### config.mk
export PLATFORM = ihp-sg13g2
export DESIGN_NAME = seq_comparator
export DESIGN_NICKNAME = d
export VERILOG_FILES = /design/src/rtl/seq_comparator_pkg.sv /design/src/rtl/seq_comparator_digit_cmp.sv /design/src/rtl/seq_comparator.sv
export SDC_FILE = /design/constraint.sdc
export NUM_CORES = 1
export LEC_CHECK = 0
export CAP_MARGIN = 30
export CORE_AREA = 35 35 98 101
export DETAILED_ROUTE_END_ITERATION = 6
export DIE_AREA = 0 0 133 136
export DONT_BUFFER_PORTS = 1
export PLACE_DENSITY = 0.73
export RECOVER_POWER = 25
export SKIP_LAST_GASP = 1
export SLEW_MARGIN = 15
export SYNTH_ARGS = -nofsm -noshare
export SYNTH_HDL_FRONTEND = slang
export SYNTH_HIERARCHICAL = 1
export SYNTH_SLANG_ARGS = --single-unit
### constraint.sdc
create_clock -name clk -period 1.5 [get_ports clk]
set_clock_uncertainty 0.05 [all_clocks]
set_input_delay 0.075 -clock clk [delete_from_list [all_inputs] [get_ports clk]]
set_output_delay 0.075 -clock clk [all_outputs]
set_load 0.02 [all_outputs]
### src/rtl/seq_comparator_pkg.sv
// Shared types and sizing helpers for the digit-serial magnitude comparator.
package seq_comparator_pkg;

    typedef enum logic [1:0] {
        ST_IDLE = 2'd0,
        ST_CMP  = 2'd1,
        ST_DONE = 2'd2
    } state_t;

    function automatic int calc_ndig(input int width, input int digit);
        return width / digit;
    endfunction

    // Counter must hold NDIG-1; keep at least one bit for the single-digit case.
    function automatic int calc_cnt_width(input int width, input int digit);
        int n;
        n = width / digit;
        return (n > 1) ? $clog2(n) : 1;
    endfunction

endpackage

### src/rtl/seq_comparator_digit_cmp.sv
// Combinational DIGIT-bit unsigned magnitude compare; equality is neither gt nor lt.
module digit_cmp #(
    parameter int DIGIT = 2
) (
    input  logic [DIGIT-1:0] a_d,
    input  logic [DIGIT-1:0] b_d,
    output logic             gt,
    output logic             lt
);

    assign gt = (a_d > b_d);
    assign lt = (a_d < b_d);

endmodule

### src/rtl/seq_comparator.sv
// Multi-cycle MSB-first magnitude comparator, DIGIT bits per cycle with early exit,
// signed/unsigned per operation, start/busy/done handshake, all outputs registered.
module seq_comparator
    import seq_comparator_pkg::*;
#(
    parameter int WIDTH = 8,
    parameter int DIGIT = 2
) (
    input  logic             clk,
    input  logic             rst,
    input  logic             start_i,
    input  logic             signed_i,
    input  logic [WIDTH-1:0] a_i,
    input  logic [WIDTH-1:0] b_i,
    output logic             busy_o,
    output logic             done_o,
    output logic             agtb_o,
    output logic             altb_o,
    output logic             aeqb_o
);

    localparam int NDIG = calc_ndig(WIDTH, DIGIT);
    localparam int CW   = calc_cnt_width(WIDTH, DIGIT);

    if (WIDTH < 2 || DIGIT < 1 || (WIDTH % DIGIT) != 0) begin : g_bad_params
        $error("seq_comparator: DIGIT must be >= 1 and divide WIDTH (>= 2)");
    end

    state_t           state_r;
    state_t           state_s;
    logic [WIDTH-1:0] a_r;
    logic [WIDTH-1:0] b_r;
    logic [CW-1:0]    cnt_r;
    logic             busy_r;
    logic             done_r;
    logic             agtb_r;
    logic             altb_r;
    logic             aeqb_r;

    logic             load_s;
    logic             step_s;
    logic             set_gt_s;
    logic             set_lt_s;
    logic             set_eq_s;
    logic             gt_s;
    logic             lt_s;
    logic [WIDTH-1:0] sign_flip_s;

    // Operands are shifted left each step, so the current digit always sits at the top.
    digit_cmp #(.DIGIT(DIGIT)) u_digit_cmp (
        .a_d (a_r[WIDTH-1 -: DIGIT]),
        .b_d (b_r[WIDTH-1 -: DIGIT]),
        .gt  (gt_s),
        .lt  (lt_s)
    );

    // Biasing the sign bit turns a two's complement compare into an unsigned one.
    always_comb begin
        sign_flip_s          = '0;
        sign_flip_s[WIDTH-1] = signed_i;
    end

    // Next-state and datapath control decode.
    always_comb begin
        state_s  = state_r;
        load_s   = 1'b0;
        step_s   = 1'b0;
        set_gt_s = 1'b0;
        set_lt_s = 1'b0;
        set_eq_s = 1'b0;
        case (state_r)
            ST_IDLE: begin
                if (start_i) begin
                    load_s  = 1'b1;
                    state_s = ST_CMP;
                end else begin
                    state_s = ST_IDLE;
                end
            end
            ST_CMP: begin
                if (gt_s) begin
                    set_gt_s = 1'b1;
                    state_s  = ST_DONE;
                end else if (lt_s) begin
                    set_lt_s = 1'b1;
                    state_s  = ST_DONE;
                end else if (cnt_r == {CW{1'b0}}) begin
                    set_eq_s = 1'b1;
                    state_s  = ST_DONE;
                end else begin
                    step_s   = 1'b1;
                    state_s  = ST_CMP;
                end
            end
            ST_DONE: begin
                // The edge closing the done cycle may accept the next operation directly.
                if (start_i) begin
                    load_s  = 1'b1;
                    state_s = ST_CMP;
                end else begin
                    state_s = ST_IDLE;
                end
            end
            default: begin
                state_s = ST_IDLE;
            end
        endcase
    end

    // FSM state register.
    always_ff @(posedge clk) begin
        if (rst) begin
            state_r <= ST_IDLE;
        end else begin
            state_r <= state_s;
        end
    end

    // Operand shift registers, digit counter and registered outputs.
    always_ff @(posedge clk) begin
        if (rst) begin
            a_r    <= '0;
            b_r    <= '0;
            cnt_r  <= '0;
            busy_r <= 1'b0;
            done_r <= 1'b0;
            agtb_r <= 1'b0;
            altb_r <= 1'b0;
            aeqb_r <= 1'b0;
        end else begin
            busy_r <= (state_s != ST_IDLE);
            done_r <= (state_s == ST_DONE);
            if (load_s) begin
                a_r    <= a_i ^ sign_flip_s;
                b_r    <= b_i ^ sign_flip_s;
                cnt_r  <= CW'(NDIG - 1);
                agtb_r <= 1'b0;
                altb_r <= 1'b0;
                aeqb_r <= 1'b0;
            end else if (step_s) begin
                a_r   <= a_r << DIGIT;
                b_r   <= b_r << DIGIT;
                cnt_r <= cnt_r - {{(CW-1){1'b0}}, 1'b1};
            end
            if (set_gt_s) agtb_r <= 1'b1;
            if (set_lt_s) altb_r <= 1'b1;
            if (set_eq_s) aeqb_r <= 1'b1;
        end
    end

    assign busy_o = busy_r;
    assign done_o = done_r;
    assign agtb_o = agtb_r;
    assign altb_o = altb_r;
    assign aeqb_o = aeqb_r;

endmodule
======== Word level (Yosys, flattened, before mapping) ========
Cells that the tools add are included.
cells by class
  multiplexer cells ....................... 30
  $add $sub $neg .......................... 1
  bitwise operators ....................... 2
  order comparisons ....................... 2
  reduce and logical (&&, ||, !) cells .... 8
  equal/unequal tests ..................... 3
operators with widths
  cell                                               number
  two-way mux 8 bit                                  4
  two-way mux 1 bit                                  20
  XOR 8 bit                                          2
  two-way mux 2 bit                                  5
  nonzero test 2 bit                                 5
  == test 2 bit (second input constant)              2
  logical NOT 2 bit                                  2
  case mux 2 bit (2 select lines)                    1
  == test 2 x 1 -> 1 bit (second input constant)     1
  greater-than comparator 2 bit                      1
  less-than comparator 2 bit                         1
  OR reduction 2 bit                                 1
  subtractor 2 x 1 -> 2 bit (second input constant)  1
storage, ports and cells
  word-level logic and storage cells ...... 55
  register bits ........................... 25
  input bits .............................. 20
  output and inout port bits .............. 5

======== Logic depth before layout (Yosys ltp) ========
Gate-level depths: netlist (run 1).
  depth after elaboration ................. 7
  depth in mapped cells ................... 8
  mapped depth without buffers ............ 6

======== By module ========
The synthesis (run 1) kept the hierarchy.
by module, submodules not included
  module          area each (sq um)  sequential area each (sq um)  instances  cells an instance
  seq_comparator  2077.4             1175.7                        1          119
  digit_cmp       72.6               0.0                           1          8

======== Worst setup path after synthesis (run 1) ========
Ideal clock, no wire load.
  path kind ............................... register to register
  start point ............................. reg b_r[6]
  end point ............................... reg a_r[4]
  data arrival time ....................... 1046 ps
  setup time .............................. 138 ps
  required time ........................... 1312 ps
  cell stages (with the launch flop) ...... 8
  buffers on the path ..................... 1
  setup slack ............................. 266 ps
  clock period less this slack ............ 1234 ps
  cells stage by stage .................... dfrbpq_1 -> nand2b_1 -> nand2_1 -> a21o_1 -> nor4_2 -> buf_8 -> a21oi_1 -> a221oi_1
between the ends
  elaborated cells on any way between the ends .. 6
  classes of those cells .................. order compare: 2; mux: 3; reduce/logical: 1
RTL lines
  item                                 RTL line                        RTL
  start: declaration                   seq_comparator.sv:32            logic [WIDTH-1:0] b_r;
  start signal: assignment             seq_comparator.sv:135           b_r <= b_i ^ sign_flip_s;
  start signal: assignment             seq_comparator.sv:142           b_r <= b_r << DIGIT;
  greater-than comparator 2 bit        seq_comparator_digit_cmp.sv:11  assign gt = (a_d > b_d);
  net gt_s                             seq_comparator.sv:45            logic gt_s;
  two-way mux 1 bit                    seq_comparator.sv:81            if (gt_s) begin
  two-way mux 1 bit                    seq_comparator.sv:71            case (state_r)
  nonzero test 2 bit (no source line)  --
  end signal: assignment               seq_comparator.sv:134           a_r <= a_i ^ sign_flip_s;
  end signal: assignment               seq_comparator.sv:141           a_r <= a_r << DIGIT;
  end: declaration                     seq_comparator.sv:31            logic [WIDTH-1:0] a_r;
The timed path passes the listed nets, and every way through them passes these cells.
A chain may end at the register's enable or synchronous reset.

======== Final worst setup path (run 1) ========
  start point ............................. reg b_r[6]
  end point ............................... reg b_r[5]
between the ends
  elaborated cells on any way between the ends .. 6
  classes of those cells .................. order compare: 2; mux: 3; reduce/logical: 1
RTL lines
  item                                 RTL line
  greater-than comparator 2 bit        seq_comparator_digit_cmp.sv:11
  net gt_s                             seq_comparator.sv:45
  two-way mux 1 bit                    seq_comparator.sv:81
  two-way mux 1 bit                    seq_comparator.sv:71
  nonzero test 2 bit (no source line)  --
The timed path passes the listed nets, and every way through them passes these cells.

==> results of run 1 <==
[per-layer routing]
layer   vias up  part of all wire
Metal5        -                 0
Metal3       18              0.41
Metal1      548                 -
Metal2      478              0.57
Metal4        0             0.012
[cell families (layout without fill, tap and decap cells)]
family,Yosys count,count (layout),synth area share
AND/OR/NAND/NOR,44,44,0.1806
flip-flops,24,24,0.5469
AO/OA/AOI/OAI,37,37,0.1898
other,1,24,0.003376
XOR/XNOR,2,2,0.01350
buffers and inverters,19,50,0.06583
[cells in the mapped netlist (all sizes together) (3+ instances only)]
master	n	area share
a21oi	21	0.089
a221oi	12	0.081
buf	9	0.041
dfrbpq	24	0.55
inv	10	0.025
nand2	18	0.061
nand2b	3	0.015
nand3	4	0.017
nor2	6	0.020
nor2b	5	0.023
nor3	5	0.021
[how the worst max path moves through the flow]
stage               startpoint  endpoint  slack, ns  cells after the start
detailed placement      b_r[6]    b_r[3]       0.10                      7
floorplan               b_r[6]    a_r[4]       0.27                      7
global placement        b_r[6]    a_r[3]       0.16                      7
finish                  b_r[6]    b_r[5]       0.15                      7
CTS                     b_r[6]    b_r[5]       0.08                      7
global route            b_r[6]    a_r[3]       0.04                      7
[cell type report]
cell class	instances	area [µm²]	share of cell area
Clock buffer	5	45.36	0.01689
Multi-Input combinational cell	83	825.6	0.3074
Tie cell	24	174.2	0.06486
Sequential cell	24	1176	0.4378
Inverter	10	54.43	0.02027
Timing Repair Buffer	35	410.1	0.1527
[flip-flops by register name, indices dropped and copies added, names as in the netlist]
name	count
cnt_r	2
done_o	1
b_r	8
busy_o	1
aeqb_o	1
altb_o	1
state_r	1
agtb_o	1
a_r	8
[placed cells by master, fill, tap and decap left out, drive strengths merged]
master and instances:
dfrbpq 24, tiehi 24, buf 23, a21oi 21, nand2 18, dlygate4sd3 17
a221oi 12, inv 10, nor2 6, nor3 5, nor2b 5, nand3 4
nand2b 3, or4 2, a22oi 2, xnor2 2, nor4 1, o21ai 1
a21o 1
[through the flow]
stage	instance area, µm²	worst slack (ns)	std cells	hold WS [ns]
2_1_floorplan	2317	0.2660	150	0.1354
3_3_place_gp	2297	0.1630	150	0.09616
3_5_place_dp	2297	0.1042	150	0.09796
4_1_cts	2620	0.08066	172	0.01534
5_1_grt	2685	0.03530	181	0.0001552
6_report	2685	0.1474	181	0.009103
[critical path, stage by stage, from the launching register on]
cell      delay [ns]
dfrbpq_1        0.21
nand2b_1        0.09
nand2_1         0.06
a21o_1          0.19
nor4_2          0.19
buf_1           0.19
a21oi_1         0.09
a221oi_1        0.14
[where the power goes]
part	internal, mW	total [mW]	switching [mW]
registers	0.916	0.939	0.0238
clock network	0.0668	0.187	0.121
logic	0.0735	0.155	0.0815
total	1.06	1.28	0.226
[timing repair]
item / in CTS / in global routing
hold buffers: 17 / 0
endpoints found under the setup margin: 0 / 8
setup buffers: 0 / 4
endpoints found under the hold margin: 24 / 0
==> run_results.csv, run 1 <==
group,metric,value,unit
run_status,status,"completed",
placement,dpl.hpwl,3.093,mm
hold_path,hp-class,"input pin to flop",
global_route,grt_overflow_total,0,
sta,tns,0,ns
routing,drtAntennaViolNets,0,
global_route,grt_util_metal3,0.04690,
sta,period_share,0.9018,
pwr,peakVddDrop,0.002993,V
cells_and_area,fillers,182,
hold_path,min_from,"a_i[7]",
cells_and_area,nets,203,
global_route,grt_busiest_layer,"Metal2",
sta,period_needed,1.353,ns
clocking,cts_max_level,2,
setup_path,r2r_cells,7,
sta,maxSlewViolCount,0,
floorplan,initial_core_util,0.5654,
synthesis,syn_inst,127,
clocking,cts_tree,"built",
synthesis,synth_cell_types,22,
setup_path,worstPathArrival,1.35,ns
global_route,grt_max_degree,25,
setup_path,critPathKind,"flop to flop",
global_route,grt_pass1_wl,6.307,mm
pwr,fin_total_pwr,1.282,mW
setup_path,cp_max_fo,7,
floorplan,rows,16,
cells_and_area,insertedDiodeCount,0,
routing,num_vias,1044,
setup_path,cp-start-kind,"flop",
routing,wl_metal3,1.828,mm
global_route,grt_use_metal4,0,
sta,rsz0062_at_grt,"no",
clocking,clock-root-buffer,"buf_2",
synthesis,ys_ff_latch,24,
synthesis,syn_area,0.002150,mm²
setup_path,crit_required,1.50,ns
sta,hold_violations,0,
clocking,numCtsBuffers,5,
global_route,first_global_vias,959,
synthesis,ys_warn_count,4,
routing,dr.pass1.iters,4,
pwr,pwr_density_cell,477.3,mW/mm²
sta,worstMarginPinSlew,0.2980,ns
global_route,grtUsagemetal2,0.08392,
cells_and_area,drive_gt1_frac,0.04972,
routing,drc_errors,0,
clocking,cts.clk_slew.worst_paths,0.06,ns
sta,drv_fanout,0,
sta,setup_viol_count_final,0,
routing,wl_per_cell,24.46,µm
floorplan,die-area,0.01809,mm²
setup_path,r2r-start,"b_r[6]",
global_route,antenna_found_initial,0,
floorplan,core-area,0.003803,mm²
clocking,cts_sinks,24,
synthesis,syn_area_per_cell,16.93,µm²
clocking,clk_latency,0.19,ns
routing,wl_metal2,2.545,mm
hold_path,hold_path_depth,2,
global_route,grt_use_total,0.03160,
flow_run,max_cap_violations,0,
setup_path,r2r-end,"b_r[5]",
routing,viasPerCell,5.768,
clocking,postCtsResizedCells,0,
cells_and_area,syn_to_final_growth,24.89,%
routing,first_iter_violations,74,
floorplan,num_io_pins,25,
sta,max_slew_margin,0.8811,
clocking,clockBufferDepth,2,
placement,portBuffers,0,
floorplan,n_tap_cell,0,
placement,gp_congestion,0.4809,
synthesis,ys.flop_type,"dfrbpq_1",
setup_path,crit_path_end_kind,"flop",
floorplan,fp.dieW,133,µm
floorplan,die_y,136,µm
cells_and_area,fin_util,0.7061,
sta,fmax,739.3,MHz
synthesis,synth.yosys.seq_area_share,0.5469,
routing,routed_wl,4.427,mm
hold_path,hold_end,"a_r[7]",
setup_path,r2r_setup_slack,0.15,ns
pwr,leakage,83.94,nW
routing,wl_metal4,54,µm
Power figures use the tool's default switching activity.
==> inputs of run 2 (changes only) <==
Settings changed: ABC_CLOCK_PERIOD_IN_PS set to 1500, CELL_PAD_IN_SITES_DETAIL_PLACEMENT set to 1, CELL_PAD_IN_SITES_GLOBAL_PLACEMENT set to 1, CORE_AREA 35 35 98 101 to not set, CORE_MARGIN set to 35, CORE_UTILIZATION set to 48, DIE_AREA 0 0 133 136 to not set, PLACE_DENSITY 0.73 to 0.79.
==> run 2 against run 1 <==
Effect of this change:
- combinational power up 9%
- largest power group unchanged
- global-route usage grew 0.29 points
- sequential power hardly changed
- clock power grew 3%
- register-to-register slack lost 0.06 ns
- clock-buffer cell count stayed put
- critical endpoint is now a_r[7]
- hold slack improved by 0.065 ns
- sequential share of layout area fell by 0.56 points
- via count is 2.1% higher
- die area increased by 3.7%
- largest cell class unchanged
==> run_results.csv, run 2 (synthesis results as in run 1) <==
group,metric,value,unit
routing,routed_wl,4.864,mm
cells_and_area,nets,205,
sta,tns,0,ns
global_route,antenna_found_initial,0,
global_route,grt_use_total,0.03447,
placement,portBuffers,0,
pwr,peakVddDrop,0.003887,V
setup_path,critPathKind,"flop to flop",
sta,whs,0.07405,ns
cells_and_area,final_cell_mix,"24 x dfrbpq_1, 24 x tiehi, 21 x a21oi_1, 19 x dlygate4sd3_1, 18 x nand2_1",
clocking,cts.clk_slew.worst_paths,0.07,ns
pwr,p_clk_frac,0.147,
sta,hold_violations,0,
clocking,clk_latency,0.20,ns
placement,gp_congestion,0.4924,
cells_and_area,syn_to_final_growth,26.50,%
cells_and_area,stdcell_area,0.002720,mm²
routing,num_vias,1066,
sta,period_share,0.9400,
sta,max_slew_margin,0.8851,
global_route,grt_overflow_total,0,
routing,viasPerCell,5.825,
floorplan,die-area,0.01875,mm²
setup_path,r2r_setup_slack,0.09,ns
setup_path,cp-start-kind,"flop",
cells_and_area,insertedDiodeCount,0,
hold_path,hold_path_depth,2,
hold_path,hold_end,"state_r[0]",
routing,dr.pass1.iters,4,
floorplan,core-area,0.004035,mm²
clocking,numCtsBuffers,5,
setup_path,r2r-end,"a_r[7]",
sta,rsz0062_at_grt,"yes",
sta,drv_fanout,0,
floorplan,rows,16,
placement,place_ws,0.06405,ns
sta,maxSlewViolCount,0,
hold_path,min_from,"start_i",
global_route,grt_max_degree,25,
run_status,status,"completed",
routing,drc_errors,0,
floorplan,num_io_pins,25,
flow_run,max_cap_violations,0,
placement,dpl.hpwl,3.379,mm
sta,fmax,709.2,MHz
clocking,cts_sinks,24,
pwr,intPower,1.061,mW
sta,fin_ws,0.08999,ns
clocking,cts_tree,"built",
clocking,cts_max_level,2,
global_route,grt_pass1_wl,7.380,mm
sta,worstMarginPinSlew,0.2881,ns
pwr,pwr_density_cell,478.1,mW/mm²
sta,setup_viol_count_final,0,
floorplan,die_y,136.9,µm
clocking,clock-root-buffer,"buf_2",
routing,first_iter_violations,88,
hold_path,hp-class,"input pin to flop",
global_route,first_global_vias,1088,
setup_path,worstPathArrival,1.41,ns
floorplan,n_tap_cell,0,
floorplan,initial_core_util,0.5328,
sta,period_needed,1.410,ns
setup_path,cp_max_fo,8,
routing,drtAntennaViolNets,0,
setup_path,crit_required,1.50,ns
routing,wl_per_cell,26.58,µm
cells_and_area,drive_gt1_frac,0.05464,
floorplan,fp.dieW,136.9,µm
clocking,clockBufferDepth,2,
pwr,leakage,77.37,nW
pwr,swShare,0.1835,
setup_path,r2r-start,"b_r[6]",
pwr,combPwrFrac,0.130,
placement,placed_area,0.002302,mm²
pwr,power_switching,0.2386,mW
cells_and_area,fillers,265,
cells_and_area,reg.largest.list,"a_r x8, b_r x8, cnt_r x2",
setup_path,crit_path_end_kind,"flop",
pwr,seqPwrFrac,0.723,
setup_path,r2r_cells,7,
==> run 2: cell types whose count changed in the layout (fill, tap and decap cells not counted) <==
| cell | before | now |
|---|---|---|
| buf_2 | 6 | 7 |
| dlygate4sd3_1 | 17 | 19 |
| buf_1 | 17 | 16 |
==> run 2: routing by layer <==
metal / share of wire / track usage / vias to the layer above / routed length, µm
Metal3: 0.40 / 0.05186 / 22 / 1956
Metal5: 0 / 0 / - / 0
Metal1: - / - / 552 / -
Metal4: 0.016 / 0 / 0 / 76
Metal2: 0.58 / 0.08997 / 492 / 2832
==> run 2: power groups by stage <==
stage / registers (mW) / clock network, mW / logic, mW
5_1_grt: 0.941 / 0.225 / 0.185
3_5_place_dp: 0.956 / 0 / 0.110
3_3_place_gp: 0.954 / 0 / 0.107
4_1_cts: 0.939 / 0.205 / 0.150
6_report: 0.940 / 0.192 / 0.169
2_1_floorplan: 0.948 / 0 / 0.0956
==> run 2: final cells by class <==
type                    instances  area [µm²]  area share
clock buffers                   5       45.36     0.01668
inverters                      10       54.43     0.02001
multi-input cells              83       825.6      0.3035
flip-flops and latches         24        1176      0.4323
tie cells                      24       174.2     0.06404
repair buffers                 37       444.5      0.1634
==> run 2: critical path, cell delays in order (launching register included) <==
cell      delay, ns
dfrbpq_1       0.22
nand2b_1       0.10
nand2_1        0.06
a21o_1         0.20
nor4_2         0.18
buf_2          0.15
a21oi_1        0.10
a221oi_1       0.20
==> run 2: worst max path at each step <==
stage | cells past startpoint | to | slack (ns) | start
6_report | 7 | a_r[7] | 0.09 | b_r[6]
5_1_grt | 7 | a_r[7] | -0.03 | b_r[6]
4_1_cts | 7 | a_r[7] | 0.02 | b_r[6]
3_5_place_dp | 7 | a_r[7] | 0.06 | b_r[6]
3_3_place_gp | 7 | a_r[7] | 0.17 | b_r[6]
2_1_floorplan | 7 | a_r[4] | 0.27 | b_r[6]
==> run 2: metrics by stage <==
step	power, mW	std cells	utilization
after floorplan	1.043	150	-
after global placement	1.061	151	0.5706
after detailed placement	1.067	151	0.5706
after CTS	1.294	175	0.6587
after global routing	1.352	183	0.6740
final	1.300	183	0.6740
==> run 2: repair_timing <==
item | CTS | global route
hold buffers | 19 | 0
resized for setup | 0 | 1
endpoints found under the hold margin | 24 | 0
setup buffers | 0 | 4
endpoints found under the setup margin | 0 | 13
==> inputs of run 3 (changes only) <==
Settings changed: CORE_MARGIN 35 to not set, GPL_TIMING_DRIVEN set to 1, HOLD_SLACK_MARGIN set to 0.15.
==> run 3 against run 2 <==
Effect of this change:
- wire length fell by 11%
- hold slack improved by 0.19 ns
- via count fell by 2.6%
- sequential power barely moved
- worst setup slack improved by 0.011 ns
- non-clock buffer count rose by 1
- largest power group unchanged
==> run_results.csv, run 3 (synthesis results as in run 1) <==
group,metric,value,unit
clocking,numCtsBuffers,5,
sta,max_slew_margin,0.8913,
pwr,combPwrFrac,0.127,
floorplan,core-area,0.004257,mm²
flow_run,max_cap_violations,0,
floorplan,die_y,101.9,µm
global_route,grt_max_degree,25,
global_route,grt_pass1_wl,7.063,mm
routing,viasPerCell,5.641,
setup_path,slowest_delay,0.22,ns
routing,drc_errors,0,
routing,num_vias,1038,
clocking,cts_tree,"built",
global_route,grt_overflow_total,0,
floorplan,initial_core_util,0.5051,
run_status,status,"completed",
pwr,pwr_density_cell,474.0,mW/mm²
pwr,swShare,0.1834,
pwr,intPower,1.060,mW
routing,first_iter_violations,52,
hold_path,hp-class,"flop to flop",
pwr,leakage,90.47,nW
sta,tns,0,ns
cells_and_area,drive_gt1_frac,0.05978,
sta,fin_ws,0.1011,ns
placement,place_ws,0.08892,ns
floorplan,die-area,0.01039,mm²
sta,maxSlewViolCount,0,
pwr,p_clk_frac,0.150,
floorplan,n_tap_cell,0,
sta,period_needed,1.399,ns
floorplan,rows,17,
cells_and_area,syn_to_final_growth,27.34,%
clocking,clock-root-buffer,"buf_2",
routing,dr.pass1.iters,4,
cells_and_area,stdcell_area,0.002738,mm²
setup_path,cp_cell_sequence,"nand2b_1 -> nand2_1 -> a21o_1 -> nor4_2 -> buf_1 -> a21oi_1 -> a221oi_1",
pwr,peakVddDrop,0.007925,V
cells_and_area,final_cell_mix,"24 x dfrbpq_1, 24 x tiehi, 21 x a21oi_1, 20 x dlygate4sd3_1, 18 x nand2_1",
setup_path,cp_max_fo,7,
sta,period_share,0.9326,
sta,rsz0062_at_grt,"no",
pwr,power_switching,0.2381,mW
setup_path,critPathSlowestCell,"dfrbpq_1",
setup_path,worstPathArrival,1.40,ns
clocking,cts.clk_slew.worst_paths,0.07,ns
sta,fmax,714.9,MHz
clocking,cts_sinks,24,
placement,portBuffers,0,
setup_path,critPathKind,"flop to flop",
setup_path,cp-start-kind,"flop",
cells_and_area,insertedDiodeCount,0,
floorplan,fp.dieW,101.9,µm
sta,hold_violations,0,
routing,routed_wl,4.335,mm
routing,drtAntennaViolNets,0,
sta,setup_viol_count_final,0,
placement,dpl.hpwl,2.917,mm
clocking,clockBufferDepth,2,
floorplan,num_io_pins,25,
placement,gp_congestion,0.4714,
global_route,first_global_vias,1088,
sta,worstMarginPinSlew,0.2726,ns
global_route,antenna_found_initial,0,
setup_path,crit_path_end_kind,"flop",
sta,whs,0.2647,ns
pwr,fin_total_pwr,1.298,mW
cells_and_area,nets,206,
clocking,clk_latency,0.20,ns
setup_path,crit_required,1.50,ns
routing,wl_per_cell,23.56,µm
clocking,cts_max_level,2,
sta,drv_fanout,0,
global_route,grt_use_total,0.06164,
cells_and_area,reg.largest.list,"a_r x8, b_r x8, cnt_r x2",
placement,placed_area,0.002304,mm²
pwr,seqPwrFrac,0.723,
-- run 3: cell types whose count changed in the layout (fill, tap and decap cells not counted), sizes merged --
cell,before,now
dlygate4sd3,19,20
-- run 3: power groups by stage --
stage | logic (mW) | registers [mW] | clock network, mW
CTS | 0.152 | 0.938 | 0.204
global route | 0.186 | 0.940 | 0.229
finish | 0.164 | 0.939 | 0.195
floorplan | 0.0956 | 0.948 | 0
detailed placement | 0.111 | 0.955 | 0
global placement | 0.106 | 0.954 | 0
-- run 3: path summary, 6_finish.rpt --
check | start | to | slack, ns | cells past startpoint
worst max-delay path | b_r[6] | b_r[6] | 0.10 | 7
worst min register to register | a_r[2] | a_r[2] | 0.26 | 2
worst max register to register | b_r[6] | b_r[6] | 0.10 | 7
worst min-delay path | a_r[2] | a_r[2] | 0.26 | 2
-- run 3: critical path: cells and delay by family, from the launching register on --
| kind | cells | cell delay, ns |
|---|---|---|
| and+or+nand+nor | 3 | 0.37 |
| buffers and inverters | 1 | 0.15 |
| DFF | 1 | 0.22 |
| AOI/OAI and AO/OA | 3 | 0.46 |
-- run 3: layout make-up --
cell class                      instances  area, µm²
Sequential cell                        24       1176
Multi-Input combinational cell         83      825.6
Tie cell                               24      174.2
Fill cell                             281       1519
Clock buffer                            5      45.36
Inverter                               10      54.43
Timing Repair Buffer                   38      462.7
-- run 3: through the flow --
stage | util | std cells
2_1_floorplan | - | 150
3_3_place_gp | 0.5413 | 151
3_5_place_dp | 0.5413 | 151
4_1_cts | 0.6287 | 176
5_1_grt | 0.6432 | 184
6_report | 0.6432 | 184
-- run 3: metal layers --
layer	wire, µm	GRT usage
Metal4	112	0.001401
Metal2	2605	0.1858
Metal5	0	0
Metal3	1617	0.07537
-- run 3: what timing repair did --
item,CTS,global route
endpoints found under the hold margin,24,0
setup endpoints to repair,0,13
gates resized for setup,0,2
setup buffers,0,4
hold buffers,20,0
